## src/rtl/des_key_sequencer.sv

```systemverilog
// DES key-schedule sequencer: walks the post-PC1 {C,D} register through the
// 16 rounds (forward for encrypt, reverse for decrypt) and presents each
// {Cn,Dn} value to an external PC2 with a valid/ack handshake.
// Build option: define DES_KEY_ZEROIZE_EN to clear the CD register whenever
// no round value is being presented (IDLE, DONE, after abort).
//
// state | meaning
// IDLE  | ready for start; no round value presented
// RUN   | presenting round value, advancing on cd_ack
// DONE  | one-cycle done pulse after the last round is acked
module des_key_sequencer #(
  parameter logic [15:0] SHIFT_MAP = 16'h8103
) (
  input  logic        clk,
  input  logic        rst,
  input  logic        start,
  input  logic        decrypt,
  input  logic [55:0] pc1_key,
  output logic        ready,
  output logic [55:0] cd_out,
  output logic        cd_valid,
  input  logic        cd_ack,
  output logic [3:0]  key_num,
  output logic [3:0]  round,
  input  logic        abort,
  output logic        done
);

  typedef enum logic [1:0] {
    IDLE = 2'd0,
    RUN  = 2'd1,
    DONE = 2'd2
  } state_t;

  state_t      state_q, state_d;
  logic [55:0] cd_q, cd_d;
  logic [3:0]  round_q, round_d;
  logic        dec_q, dec_d;

  logic        first_by2;
  logic        fwd_by2;
  logic        rev_by2;

  // Each 28-bit half rotates on its own; bits never cross between C and D.
  function automatic logic [27:0] rotl28(input logic [27:0] x, input logic by2);
    return by2 ? {x[25:0], x[27:26]} : {x[26:0], x[27]};
  endfunction

  function automatic logic [27:0] rotr28(input logic [27:0] x, input logic by2);
    return by2 ? {x[1:0], x[27:2]} : {x[0], x[27:1]};
  endfunction

  // Rotation amount per round: a clear SHIFT_MAP bit means rotate by two.
  always_comb begin
    first_by2 = ~SHIFT_MAP[0];
    fwd_by2   = ~SHIFT_MAP[round_q + 4'd1];
    rev_by2   = ~SHIFT_MAP[4'd15 - round_q];
  end

  // State register; reset overrides every other input.
  always_ff @(posedge clk) begin
    if (rst) begin
      state_q <= IDLE;
    end else begin
      state_q <= state_d;
    end
  end

  // Next-state logic; abort takes priority over the final ack.
  always_comb begin
    state_d = state_q;
    case (state_q)
      IDLE: if (start) state_d = RUN;
      RUN: begin
        if (abort) begin
          state_d = IDLE;
        end else if (cd_ack && (round_q == 4'd15)) begin
          state_d = DONE;
        end
      end
      DONE:    state_d = IDLE;
      default: state_d = IDLE;
    endcase
  end

  // Outputs decoded from state; key_num only carries meaning while valid.
  always_comb begin
    ready    = (state_q == IDLE);
    cd_valid = (state_q == RUN);
    done     = (state_q == DONE);
    round    = round_q;
    key_num  = 4'd0;
    if (state_q == RUN) begin
      key_num = dec_q ? (4'd15 - round_q) : round_q;
    end
    cd_out = cd_q;
  end

  // Datapath next values: CD register, round position and direction latch.
  always_comb begin
    cd_d    = cd_q;
    round_d = round_q;
    dec_d   = dec_q;
    case (state_q)
      IDLE: begin
        round_d = 4'd0;
`ifdef DES_KEY_ZEROIZE_EN
        cd_d = 56'd0;
`endif
        if (start) begin
          dec_d = decrypt;
          // Decrypt starts at C16/D16, which equals C0/D0 after a full turn.
          cd_d  = decrypt ? pc1_key
                          : {rotl28(pc1_key[55:28], first_by2),
                             rotl28(pc1_key[27:0], first_by2)};
        end
      end
      RUN: begin
        if (abort) begin
          round_d = 4'd0;
`ifdef DES_KEY_ZEROIZE_EN
          cd_d = 56'd0;
`endif
        end else if (cd_ack) begin
          if (round_q == 4'd15) begin
            round_d = 4'd0;
`ifdef DES_KEY_ZEROIZE_EN
            cd_d = 56'd0;
`endif
          end else begin
            round_d = round_q + 4'd1;
            cd_d    = dec_q ? {rotr28(cd_q[55:28], rev_by2), rotr28(cd_q[27:0], rev_by2)}
                            : {rotl28(cd_q[55:28], fwd_by2), rotl28(cd_q[27:0], fwd_by2)};
          end
        end
      end
      DONE: begin
        round_d = 4'd0;
`ifdef DES_KEY_ZEROIZE_EN
        cd_d = 56'd0;
`endif
      end
      default: round_d = 4'd0;
    endcase
  end

  // Datapath registers.
  always_ff @(posedge clk) begin
    if (rst) begin
      cd_q    <= 56'd0;
      round_q <= 4'd0;
      dec_q   <= 1'b0;
    end else begin
      cd_q    <= cd_d;
      round_q <= round_d;
      dec_q   <= dec_d;
    end
  end

endmodule

```

## config.mk

```make
export PLATFORM = ihp-sg13g2
export DESIGN_NAME = des_key_sequencer
export DESIGN_NICKNAME = d
export VERILOG_FILES = /design/src/rtl/des_key_sequencer.sv
export SDC_FILE = /design/constraint.sdc
export NUM_CORES = 1
export LEC_CHECK = 0
export BUFFER_PORTS_ARGS = -buffer_cell sg13g2_buf_2
export CORE_MARGIN = 25
export CORE_UTILIZATION = 40
export CTS_CLUSTER_SIZE = 7
export DETAILED_ROUTE_END_ITERATION = 8
export PLACE_DENSITY = 0.66
export SETUP_SLACK_MARGIN = 0.4
export SYNTH_ARGS = -nofsm -noshare
export SYNTH_HDL_FRONTEND = slang
export SYNTH_SLANG_ARGS = --single-unit
```

## constraint.sdc

```tcl
create_clock -name clk -period 1.4 [get_ports clk]
set_input_delay 0.28 -clock clk [delete_from_list [all_inputs] [get_ports clk]]
set_output_delay 0.28 -clock clk [all_outputs]
set_load 0.02 [all_outputs]
```

==> key figures, run 1 <==
Status
  – Outcome: finished, violations left
  – Failing checks: fanout limit

GRT
  – Vias in the first global route: 5966
  – Global-route wire length before repair: 39300 microns
  – GR Layer Usage Metal3: 0.141
  – Global Route Metal2 Usage: 0.180
  – Total grt overflow: 0
  – Grt peak-use layer: Metal2
  – Metal4 usage: 0.00397
  – Total track usage: 0.0803
  – Initial antenna violation count: 0
  – Pin count of the biggest net entering global routing: 17

Yosys
  – Largest family of logic cells by synthesized area: simple AND/OR/NAND/NOR gates
  – Post-synthesis mux area share: 0.0493
  – Post-Syn Area: 0.00973 sq mm
  – Simple-gate share of the synthesized area: 0.318
  – XOR/XNOR Fraction of Synth Area: 0.0119
  – Syn. warnings: 1
  – Post-synth cell types: 36
  – Post-synthesis sequential area ratio: 0.317
  – FF+latch count, synth: 63
  – Post-synth top flop: dfrbpq_1
  – Leading area contributor after synthesis: dfrbpq_1
  – Main area contributors after synthesis: dfrbpq_1 32%, o21ai_1 7.5%, a21oi_1 7.2%
  – Compound-Gate Fraction of Synth Area: 0.187
  – Mapped Cells: 696
  – Avg Inst Size Synth: 14.0 sq um
  – Synth top area share: 0.317

Clock tree
  – H-tree levels: 4
  – Hold Buf Count CTS: 0
  – CTS clock-pin slew for the worst setup and hold paths: 0.03 ns
  – Clock Tree Root: buf_8
  – Sink Count: 63
  – CTS tree: done
  – Clock Latency Late Sink: 0.29 ns
  – Num CTS Buffers: 17
  – Clk buf depth: 2

Worst setup path
  – WP data required: 1.58 ns
  – Arrival time of the worst setup path: 1.40 ns
  – CP Max Fanout: 6
  – Crit path launch type: flop
  – Crit. End Element: flop
  – Crit Path Class: flop to flop

Layout
  – N_diodes: 0
  – Fillers: 1286
  – Area growth syn-to-layout: 42.8%
  – Final #Nets: 1044
  – Layout cell share with drive strength beyond 1: 0.309

Floorplan
  – TAP cells: 0
  – I/O pin cnt: 129
  – Effective utilization at floorplan: 0.415
  – Core area: 0.0234 sq mm
  – Die Ht: 206 microns
  – Site Rows: 40
  – Die ar.: 0.0424 sq mm
  – Die Width: 206 microns

STA
  – Crit path time final: 1.22 ns
  – Final setup fails: 0
  – Max Clock Freq: 817 MHz
  – Final Hold Violating Endpoints: 0
  – RSZ-0062 raised after global routing: yes
  – Setup slack after layout: 0.176 ns
  – Slew margin rel.: 0.917
  – Fin crit share: 0.875
  – Clock Skews: 0.00306 ns
  – Max Slew Vio Count: 0
  – Total negative setup slack: 0 ns
  – Max-fanout violation count: 1
  – Slew @ Worst Pin: 0.209 ns

Drt
  – Initial DRC count: 333
  – # DRC: 0
  – Antenna viol nets, final: 0
  – Routed wire per std cell: 26.3 microns
  – Via/cell ratio: 5.76
  – Vias post-DR: 5731
  – Overall routed net length: 26200 microns
  – Drt first pass iters: 4

Pwr
  – VDD IR-drop max: 7100 uV
  – Leak Pwr: 717 nW
  – Pwr dens: 462 mW/mm^2
  – Overall power: 0.00642 W

Placed design
  – IO Port Bufs: 128
  – HPWL after DPL: 19900 microns
  – Routability cong.: 0.549
  – Setup WS pre-CTS: 0.0461 ns

Job
  – Maxcap violations: 0

Worst hold path
  – Hold Crit Class: input port to flop
==> registers in the layout, summed over array words and instances, names as in the netlist <==
register,count
cd_out,56
dec_q,1
round,4
state_q,2
==> final cells by class <==
class / count / area [sq um] / share of cell area
sequential: 63 / 3140 / 0.226
clock buffer: 31 / 851 / 0.0613
clock inverter: 1 / 5.44 / 0.000392
tie: 63 / 457 / 0.0329
inverter: 3 / 29.0 / 0.00209
timing repair buffer: 274 / 3780 / 0.273
multi-input combinational: 560 / 5620 / 0.405
==> report_power, final <==
part	total (W)	switching, W	internal, W
sequential	0.00279	0.000141	0.00264
clock	0.00253	0.000709	0.00182
combinational	0.00111	0.000542	0.000563
==> Yosys cell counts, types with 22 or more instances <==
cell / count
buf_1: 24
nand2b_1: 66
nand2_1: 92
a21oi_1: 77
o21ai_1: 80
nand3_1: 55
or2_1: 31
buf_8: 22
and4_1: 29
nor2_1: 33
dfrbpq_1: 63
==> cell families after synthesis <==
family / count (synthesis)
other: 1
AO/OA/AOI/OAI: 186
AND/OR/NAND/NOR: 344
XOR/XNOR: 8
buffers and inverters: 72
flip-flops: 63
multiplexers: 22
==> metal layers <==
metal	wire length, microns	up-vias
Metal5	6	-
Metal4	840	2
Metal3	12500	108
Metal2	12800	2595
Metal1	-	3026
==> critical path: stages, from the launching register on <==
cell	delay (ns)
dfrbpq_2	0.18
nand2b_2	0.15
inv_8	0.04
nand4_1	0.08
buf_2	0.12
nor2_2	0.15
buf_8	0.14
buf_1	0.08
nand3b_1	0.08
and4_1	0.09
==> stage by stage <==
stage | std cells | utilization | cell area [sq um] | hold slack, ns
floorplan | 758 | - | 10300 | 0.357
global placement | 918 | 0.481 | 11300 | 0.323
detailed placement | 918 | 0.481 | 11300 | 0.326
CTS | 977 | 0.571 | 13400 | 0.197
global route | 995 | 0.592 | 13900 | 0.205
finish | 995 | 0.592 | 13900 | 0.215
==> final timing paths <==
kind	cells past startpoint	from	slack (ns)	endpoint
hold reg to reg	2	cd_out[26]$_SDFFE_PP0P_	0.33	cd_out[26]$_SDFFE_PP0P_
setup reg to reg	9	state_q[1]$_SDFFE_PP0P_	0.18	cd_out[51]$_SDFFE_PP0P_
hold / removal	4	abort	0.21	state_q[0]$_SDFFE_PP0P_
setup / recovery	9	state_q[1]$_SDFFE_PP0P_	0.18	cd_out[51]$_SDFFE_PP0P_
==> cell usage in the layout (no fill, tap or decap), types with 3 or more instances in the layout <==
master    Yosys  layout
and4_1       29      29
buf_2         9     141
buf_4        10      12
nand2_2       1      14
buf_1        24      66
xnor2_1       6       6
nand4_1       3       3
buf_8        22      55
nand2b_1     66      65
buf_16        4      31
inv_1         2       3
o21ai_1      80      80
nand3b_1      3       3
and2_1       19      12
nor2_1       33      22
nor3_1        4       4
nor2_2        1      12
nand3_1      55      55
dfrbpq_2      0      28
a21oi_1      77      75
nand2_1      92      79
dfrbpq_1     63      35
mux4_1        4       4
or2_1        31      31
tiehi         1      63
mux2_1       18      18
a22oi_1       7       7
and2_2        0       7
nor2b_1       3       3
a221oi_1     19      19
==> timing repair <==
| item | 4_1_cts | 5_1_grt |
|---|---|---|
| setup buffers | 27 | 18 |
| pin swaps | 47 | 38 |
| resized for setup | 135 | 65 |
| endpoints found under the setup margin | 74 | 90 |
(Power assumes the default switching activity.)
==> run 2: changes to the inputs <==
--- a/config.mk
+++ b/config.mk
@@ -10,6 +10,7 @@
 export CORE_UTILIZATION = 40
 export CTS_CLUSTER_SIZE = 7
 export DETAILED_ROUTE_END_ITERATION = 8
+export MAX_ROUTING_LAYER = Metal4
 export PLACE_DENSITY = 0.66
 export SETUP_SLACK_MARGIN = 0.4
 export SYNTH_ARGS = -nofsm -noshare
==> run 2 against run 1 <==
The run still ends with fanout limit unresolved. Routed wire length is 0.33% higher. Worst setup slack lost 0.033 ns. Hold slack worse by 0.0012 ns. Clock power about the same. First-iteration DRC count is 5.4% higher.
==> key figures, run 2 (synthesized netlist as in run 1, its figures left out) <==
Status
  – Outcome: finished, violations left
  – Failing checks: fanout limit

Clock tree
  – H-tree levels: 4 (unchanged)
  – Clk buf depth: 2 (unchanged)
  – Sink Count: 63 (unchanged)
  – Clock Tree Root: buf_8
  – CTS tree: done
  – Num CTS Buffers: 17 (unchanged)
  – CTS clock-pin slew for the worst setup and hold paths: 0.03 ns (about the same)
  – Clock Latency Late Sink: 0.30 ns (about the same)

STA
  – Slew margin rel.: 0.919 (+0.00249)
  – Final Hold Violating Endpoints: 0 (unchanged)
  – Max Clock Freq: 795 MHz (-2.6%)
  – Fin crit share: 0.898 (+0.0235)
  – Slew @ Worst Pin: 0.203 ns (-0.00623 ns)
  – Crit path time final: 1.26 ns (+0.0330 ns)
  – Max-fanout violation count: 1 (unchanged)
  – Total negative setup slack: 0 ns (unchanged)
  – Max Slew Vio Count: 0 (unchanged)
  – Final setup fails: 0 (unchanged)
  – RSZ-0062 raised after global routing: yes
  – Clock Skews: 0.00580 ns (+0.00274 ns)
  – Setup slack after layout: 0.143 ns (-0.0330 ns)

Worst setup path
  – Crit path max-delay family: buffers and inverters
  – Arrival time of the worst setup path: 0.98 ns (-0.42 ns)
  – Reg-to-reg startpoint: state_q[1]$_SDFFE_PP0P_
  – Worst reg2reg endpoint: cd_out[54]$_SDFFE_PP0P_
  – CP Max Fanout: 7 (+1)
  – Reg2reg setup slack: 0.15 ns (-0.03 ns)
  – Crit path capture: key_num[0]
  – Crit Path Class: flop to output pin
  – Combined buffer and inverter count along the critical path: 3 (-1)
  – Worst Reg-to-Reg Cells: 9 (unchanged)
  – Critical path depth: 5 (-4)
  – Crit. End Element: output pin
  – Worst setup startpoint: state_q[1]$_SDFFE_PP0P_
  – Ordered cell list for the critical path: nand2b_2 -> buf_1 -> buf_8 -> nor2_2 -> buf_2
  – Crit-path max cell delay: 0.18 ns (about the same)
  – Crit path launch type: flop
  – Worst path slowest cell: dfrbpq_2
  – WP data required: 1.12 ns (-0.46 ns)

Floorplan
  – Core area: 0.0234 sq mm (unchanged)
  – Site Rows: 40 (unchanged)
  – Effective utilization at floorplan: 0.415 (unchanged)
  – Die Width: 206 microns (unchanged)
  – TAP cells: 0 (unchanged)
  – Die ar.: 0.0424 sq mm (unchanged)
  – I/O pin cnt: 129 (unchanged)
  – Die Ht: 206 microns (unchanged)

GRT
  – Total grt overflow: 0 (unchanged)
  – Global-route wire length before repair: 39400 microns (+0.25%)
  – Metal4 usage: 0.00376 (-0.000209)
  – Total track usage: 0.111 (+0.0311)
  – GR Layer Usage Metal3: 0.142 (+0.000733)
  – Pin count of the biggest net entering global routing: 17 (unchanged)
  – Grt peak-use layer: Metal2
  – Initial antenna violation count: 0 (unchanged)
  – Vias in the first global route: 5996 (+0.50%)
  – Global Route Metal2 Usage: 0.180 (about the same)

Drt
  – Routed wire per std cell: 26.4 microns (+0.53%)
  – Vias post-DR: 5674 (-0.99%)
  – Drt first pass iters: 4 (unchanged)
  – Initial DRC count: 351 (+5.4%)
  – # DRC: 0 (unchanged)
  – Antenna viol nets, final: 0 (unchanged)
  – Via/cell ratio: 5.71 (-0.80%)
  – Overall routed net length: 26300 microns (+0.33%)

Layout
  – Area of the multi-input gates: 0.00561 sq mm (-0.19%)
  – Util after Layout: 0.589 (-0.00302)
  – Seq. cell area: 0.00313 sq mm (-0.12%)
  – Fillers: 1299 (+1.0%)
  – Finished Layout Cells: 993 (-0.20%)
  – Layout cell share with drive strength beyond 1: 0.299 (-0.00945)
  – Most common cell after layout, fill and taps aside: buf_2
  – Area growth syn-to-layout: 42.1%
  – Max FFs per register: 56 (unchanged)
  – Most frequent cells in the layout: 138 x buf_2, 82 x nand2_1, 80 x o21ai_1
  – Final #Nets: 1042 (-0.19%)
  – N_diodes: 0 (unchanged)

Placed design
  – Placed Cells: 918 (unchanged)
  – HPWL after DPL: 19900 microns (unchanged)
  – Setup WS pre-CTS: 0.0461 ns (unchanged)
  – Routability cong.: 0.686 (+25%)
  – IO Port Bufs: 128 (unchanged)

Pwr
  – Pwr dens: 465 mW/mm^2 (+0.67%)
  – Leak Pwr: 717 nW (about the same)
  – Overall power: 0.00643 W (+0.16%)
  – VDD IR-drop max: 14500 uV (+100%)

Job
  – Maxcap violations: 0 (unchanged)

Worst hold path
  – Hold Crit Class: input port to flop
run 2: cell count changes in the layout (fill, tap and decap cells not counted), sizes merged:
cell	previous run	this run
buf	305	303
run 2: repair_timing:
action	CTS	global route
setup buffers	27	16
resized for setup	135	53
endpoints found under the setup margin	74	92
pin swaps	47	26
hold buffers	0	0
run 2: routing by layer:
metal | wire length, microns | share of wire | vias to the layer above
Metal5 | 0 | 0 | -
Metal4 | 976 | 0.037 | 0
Metal3 | 12400 | 0.47 | 126
Metal2 | 12800 | 0.49 | 2531
Metal1 | - | - | 3017
run 2: how the worst min path moves through the flow:
stage,from,to,slack (ns),depth (start not counted)
4_1_cts,cd_ack,state_q[1]$_SDFFE_PP0P_,0.20,3
6_report,abort,state_q[0]$_SDFFE_PP0P_,0.21,4
3_5_place_dp,cd_out[53]$_SDFFE_PP0P_,cd_out[53]$_SDFFE_PP0P_,0.33,2
3_3_place_gp,round[3]$_SDFFE_PP0P_,state_q[1]$_SDFFE_PP0P_,0.32,2
2_1_floorplan,cd_out[20]$_SDFFE_PP0P_,cd_out[20]$_SDFFE_PP0P_,0.36,2
5_1_grt,abort,state_q[0]$_SDFFE_PP0P_,0.18,4
run 2: final cells by class:
type | count | area share
multi-input combinational | 560 | 0.406
timing repair buffer | 272 | 0.270
sequential | 63 | 0.227
clock buffer | 31 | 0.0616
tie | 63 | 0.0331
inverter | 3 | 0.00210
clock inverter | 1 | 0.000394
run 2: power by group:
part           internal, W  switching [W]
clock              0.00182       0.000715
sequential         0.00264       0.000140
combinational     0.000568       0.000543
total              0.00503        0.00140
run 2: metrics by stage:
step	hold WS [ns]	instance area, sq um
floorplan	0.357	10300
global placement	0.323	11300
detailed placement	0.326	11300
CTS	0.197	13400
global route	0.184	13800
finish	0.214	13800
run 2: worst reg2reg max path, stage by stage, from the launching register on:
cell and delay [ns]:
dfrbpq_2 0.18, nand2b_2 0.14, inv_8 0.04, nand4_1 0.11, buf_2 0.12, nor2_2 0.16
buf_8 0.14, buf_8 0.07, nand3b_1 0.09, and4_1 0.10
==> run 3: changes to the inputs <==
--- a/config.mk
+++ b/config.mk
@@ -6,12 +6,14 @@
 export NUM_CORES = 1
 export LEC_CHECK = 0
 export BUFFER_PORTS_ARGS = -buffer_cell sg13g2_buf_2
+export CELL_PAD_IN_SITES_DETAIL_PLACEMENT = 0
+export CELL_PAD_IN_SITES_GLOBAL_PLACEMENT = 1
 export CORE_MARGIN = 25
 export CORE_UTILIZATION = 40
 export CTS_CLUSTER_SIZE = 7
 export DETAILED_ROUTE_END_ITERATION = 8
 export MAX_ROUTING_LAYER = Metal4
-export PLACE_DENSITY = 0.66
+export PLACE_DENSITY = 0.82
 export SETUP_SLACK_MARGIN = 0.4
 export SYNTH_ARGS = -nofsm -noshare
 export SYNTH_HDL_FRONTEND = slang
==> run 3 against run 2 <==
The run still ends with fanout limit unresolved. Sequential power hardly changed. First-iteration DRC count down 12%. Combinational power barely moved. Worst setup slack worse by 0.0047 ns. Die area unchanged. Via count shrank 1.0%. Largest cell class unchanged.
==> key figures, run 3 (synthesized netlist as in run 1, its figures left out) <==
Placed design
  – Setup WS pre-CTS: -0.0294 ns (-0.0754 ns)
  – IO Port Bufs: 128 (unchanged)
  – HPWL after DPL: 19800 microns (-0.76%)
  – Routability cong.: 0.667 (-2.8%)

Floorplan
  – Die ar.: 0.0424 sq mm (unchanged)
  – Die Width: 206 microns (unchanged)
  – Site Rows: 40 (unchanged)
  – I/O pin cnt: 129 (unchanged)
  – Effective utilization at floorplan: 0.415 (unchanged)
  – Core area: 0.0234 sq mm (unchanged)
  – TAP cells: 0 (unchanged)
  – Die Ht: 206 microns (unchanged)

STA
  – Final Hold Violating Endpoints: 0 (unchanged)
  – Fin crit share: 0.902 (+0.00336)
  – Max-fanout violation count: 1 (unchanged)
  – Crit path time final: 1.26 ns (+0.00471 ns)
  – Max Slew Vio Count: 0 (unchanged)
  – Setup slack after layout: 0.138 ns (-0.00471 ns)
  – Total negative setup slack: 0 ns (unchanged)
  – RSZ-0062 raised after global routing: yes
  – Slew margin rel.: 0.915 (-0.00404)
  – Clock Skews: 0.0135 ns (+0.00767 ns)
  – Slew @ Worst Pin: 0.213 ns (+0.0101 ns)
  – Worst hold slack: 0.192 ns (-0.0213 ns)
  – Max Clock Freq: 792 MHz (-0.37%)
  – Final setup fails: 0 (unchanged)

Clock tree
  – H-tree levels: 4 (unchanged)
  – Clock Latency Late Sink: 0.30 ns (about the same)
  – CTS tree: done
  – Num CTS Buffers: 17 (unchanged)
  – Hold Buf Count CTS: 0 (unchanged)
  – Clock Tree Root: buf_8
  – Sink Count: 63 (unchanged)
  – CTS clock-pin slew for the worst setup and hold paths: 0.03 ns (about the same)
  – Clk buf depth: 2 (unchanged)

Worst setup path
  – Crit path launch type: flop
  – Worst reg2reg endpoint: cd_out[48]$_SDFFE_PP0P_
  – Crit. End Element: flop
  – WP data required: 1.58 ns (+0.46 ns)
  – Crit Path Class: flop to flop
  – Worst Reg-to-Reg Cells: 9 (unchanged)
  – Reg-to-reg startpoint: state_q[1]$_SDFFE_PP0P_
  – Reg2reg setup slack: 0.14 ns (about the same)
  – Arrival time of the worst setup path: 1.44 ns (+0.46 ns)
  – CP Max Fanout: 6 (-1)

Worst hold path
  – Hold path endpoint: dec_q$_SDFFE_PP0P_
  – Hold_sp: rst
  – Hold Crit Depth: 2 (-2)
  – Hold Crit Class: input port to flop

Drt
  – # DRC: 0 (unchanged)
  – Overall routed net length: 25800 microns (-1.6%)
  – Via/cell ratio: 5.66 (-1.0%)
  – Antenna viol nets, final: 0 (unchanged)
  – WL Metal4: 347 microns (-64%)
  – Wl on Metal2: 13300 microns (+3.8%)
  – Routed wire per std cell: 26.0 microns (-1.6%)
  – Metal3 WL post-DR: 12100 microns (-2.4%)
  – Drt first pass iters: 4 (unchanged)
  – Initial DRC count: 308 (-12%)
  – Vias post-DR: 5617 (-1.0%)

Layout
  – Max FFs per register: 56 (unchanged)
  – Final #Nets: 1042 (unchanged)
  – N_diodes: 0 (unchanged)
  – Area growth syn-to-layout: 42.5%
  – Util after Layout: 0.591 (+0.00162)
  – Most common cell after layout, fill and taps aside: buf_2
  – Most frequent cells in the layout: 135 x buf_2, 80 x o21ai_1, 72 x a21oi_1
  – Layout cell share with drive strength beyond 1: 0.323 (+0.0242)
  – Area of the multi-input gates: 0.00568 sq mm (+1.3%)
  – Fillers: 1309 (+0.77%)
  – Seq. cell area: 0.00314 sq mm (+0.17%)

GRT
  – Initial antenna violation count: 0 (unchanged)
  – Pin count of the biggest net entering global routing: 17 (unchanged)
  – Global-route wire length before repair: 38700 microns (-1.7%)
  – Total grt overflow: 0 (unchanged)
  – Vias in the first global route: 5902 (-1.6%)
  – Total track usage: 0.110 (-0.00162)

Job
  – Maxcap violations: 0 (unchanged)

Pwr
  – Overall power: 0.00643 W (about the same)
  – Pwr dens: 464 mW/mm^2 (-0.25%)
  – Leak Pwr: 710 nW (-0.98%)
  – VDD IR-drop max: 12500 uV (-14%)

Status
  – Outcome: finished, violations left
  – Failing checks: fanout limit
run 3: cell count changes in the layout (fill, tap and decap cells not counted), moves of 4 or more:
cell     before  now
nand2_2      11   25
nand2_1      82   68
buf_8        56   62
buf_16       30   26
run 3: what timing repair did:
item | CTS | global route
pin swaps | 45 | 35
resized for setup | 126 | 87
endpoints found under the setup margin | 72 | 93
setup buffers | 23 | 13
run 3: how the worst max path moves through the flow:
stage / endpoint / start
6_report: cd_out[48]$_SDFFE_PP0P_ / state_q[1]$_SDFFE_PP0P_
5_1_grt: key_num[1] / state_q[1]$_SDFFE_PP0P_
4_1_cts: cd_out[23]$_SDFFE_PP0P_ / round[2]$_SDFFE_PP0P_
3_5_place_dp: cd_out[34]$_SDFFE_PP0P_ / abort
3_3_place_gp: cd_out[36]$_SDFFE_PP0P_ / abort
2_1_floorplan: cd_out[47]$_SDFFE_PP0P_ / round[2]$_SDFFE_PP0P_
run 3: power by group:
| group | internal, W | switching [W] | total, W |
|---|---|---|---|
| clock network | 0.00182 | 0.000738 | 0.00256 |
| logic | 0.000549 | 0.000534 | 0.00108 |
| registers | 0.00265 | 0.000143 | 0.00279 |
| total | 0.00502 | 0.00142 | 0.00643 |
run 3: stage by stage:
stage | cell area [sq um] | std cells
floorplan | 10300 | 758
global placement | 11300 | 925
detailed placement | 11300 | 925
CTS | 13200 | 980
global route | 13900 | 993
finish | 13900 | 993
run 3: per-layer routing:
layer | vias up | part of all wire | track usage
Metal3 | 81 | 0.47 | 0.138
Metal5 | - | 0 | -
Metal4 | 0 | 0.013 | 0.00104
Metal2 | 2516 | 0.52 | 0.182
Metal1 | 3020 | - | -
run 3: final cells by class:
| class | count | area share |
|---|---|---|
| Multi-Input combinational cell | 560 | 0.410 |
| Timing Repair Buffer | 272 | 0.266 |
| Sequential cell | 63 | 0.227 |
| Clock buffer | 31 | 0.0614 |
| Tie cell | 63 | 0.0330 |
| Inverter | 3 | 0.00210 |
| Clock inverter | 1 | 0.000393 |
run 3: worst max-delay path, cell delays in order (launching register included):
cell	delay [ns]
dfrbpq_2	0.18
nand2b_2	0.15
inv_8	0.04
nand4_1	0.11
buf_4	0.13
nor2_2	0.13
buf_8	0.13
buf_8	0.07
nand3_1	0.09
and4_1	0.11
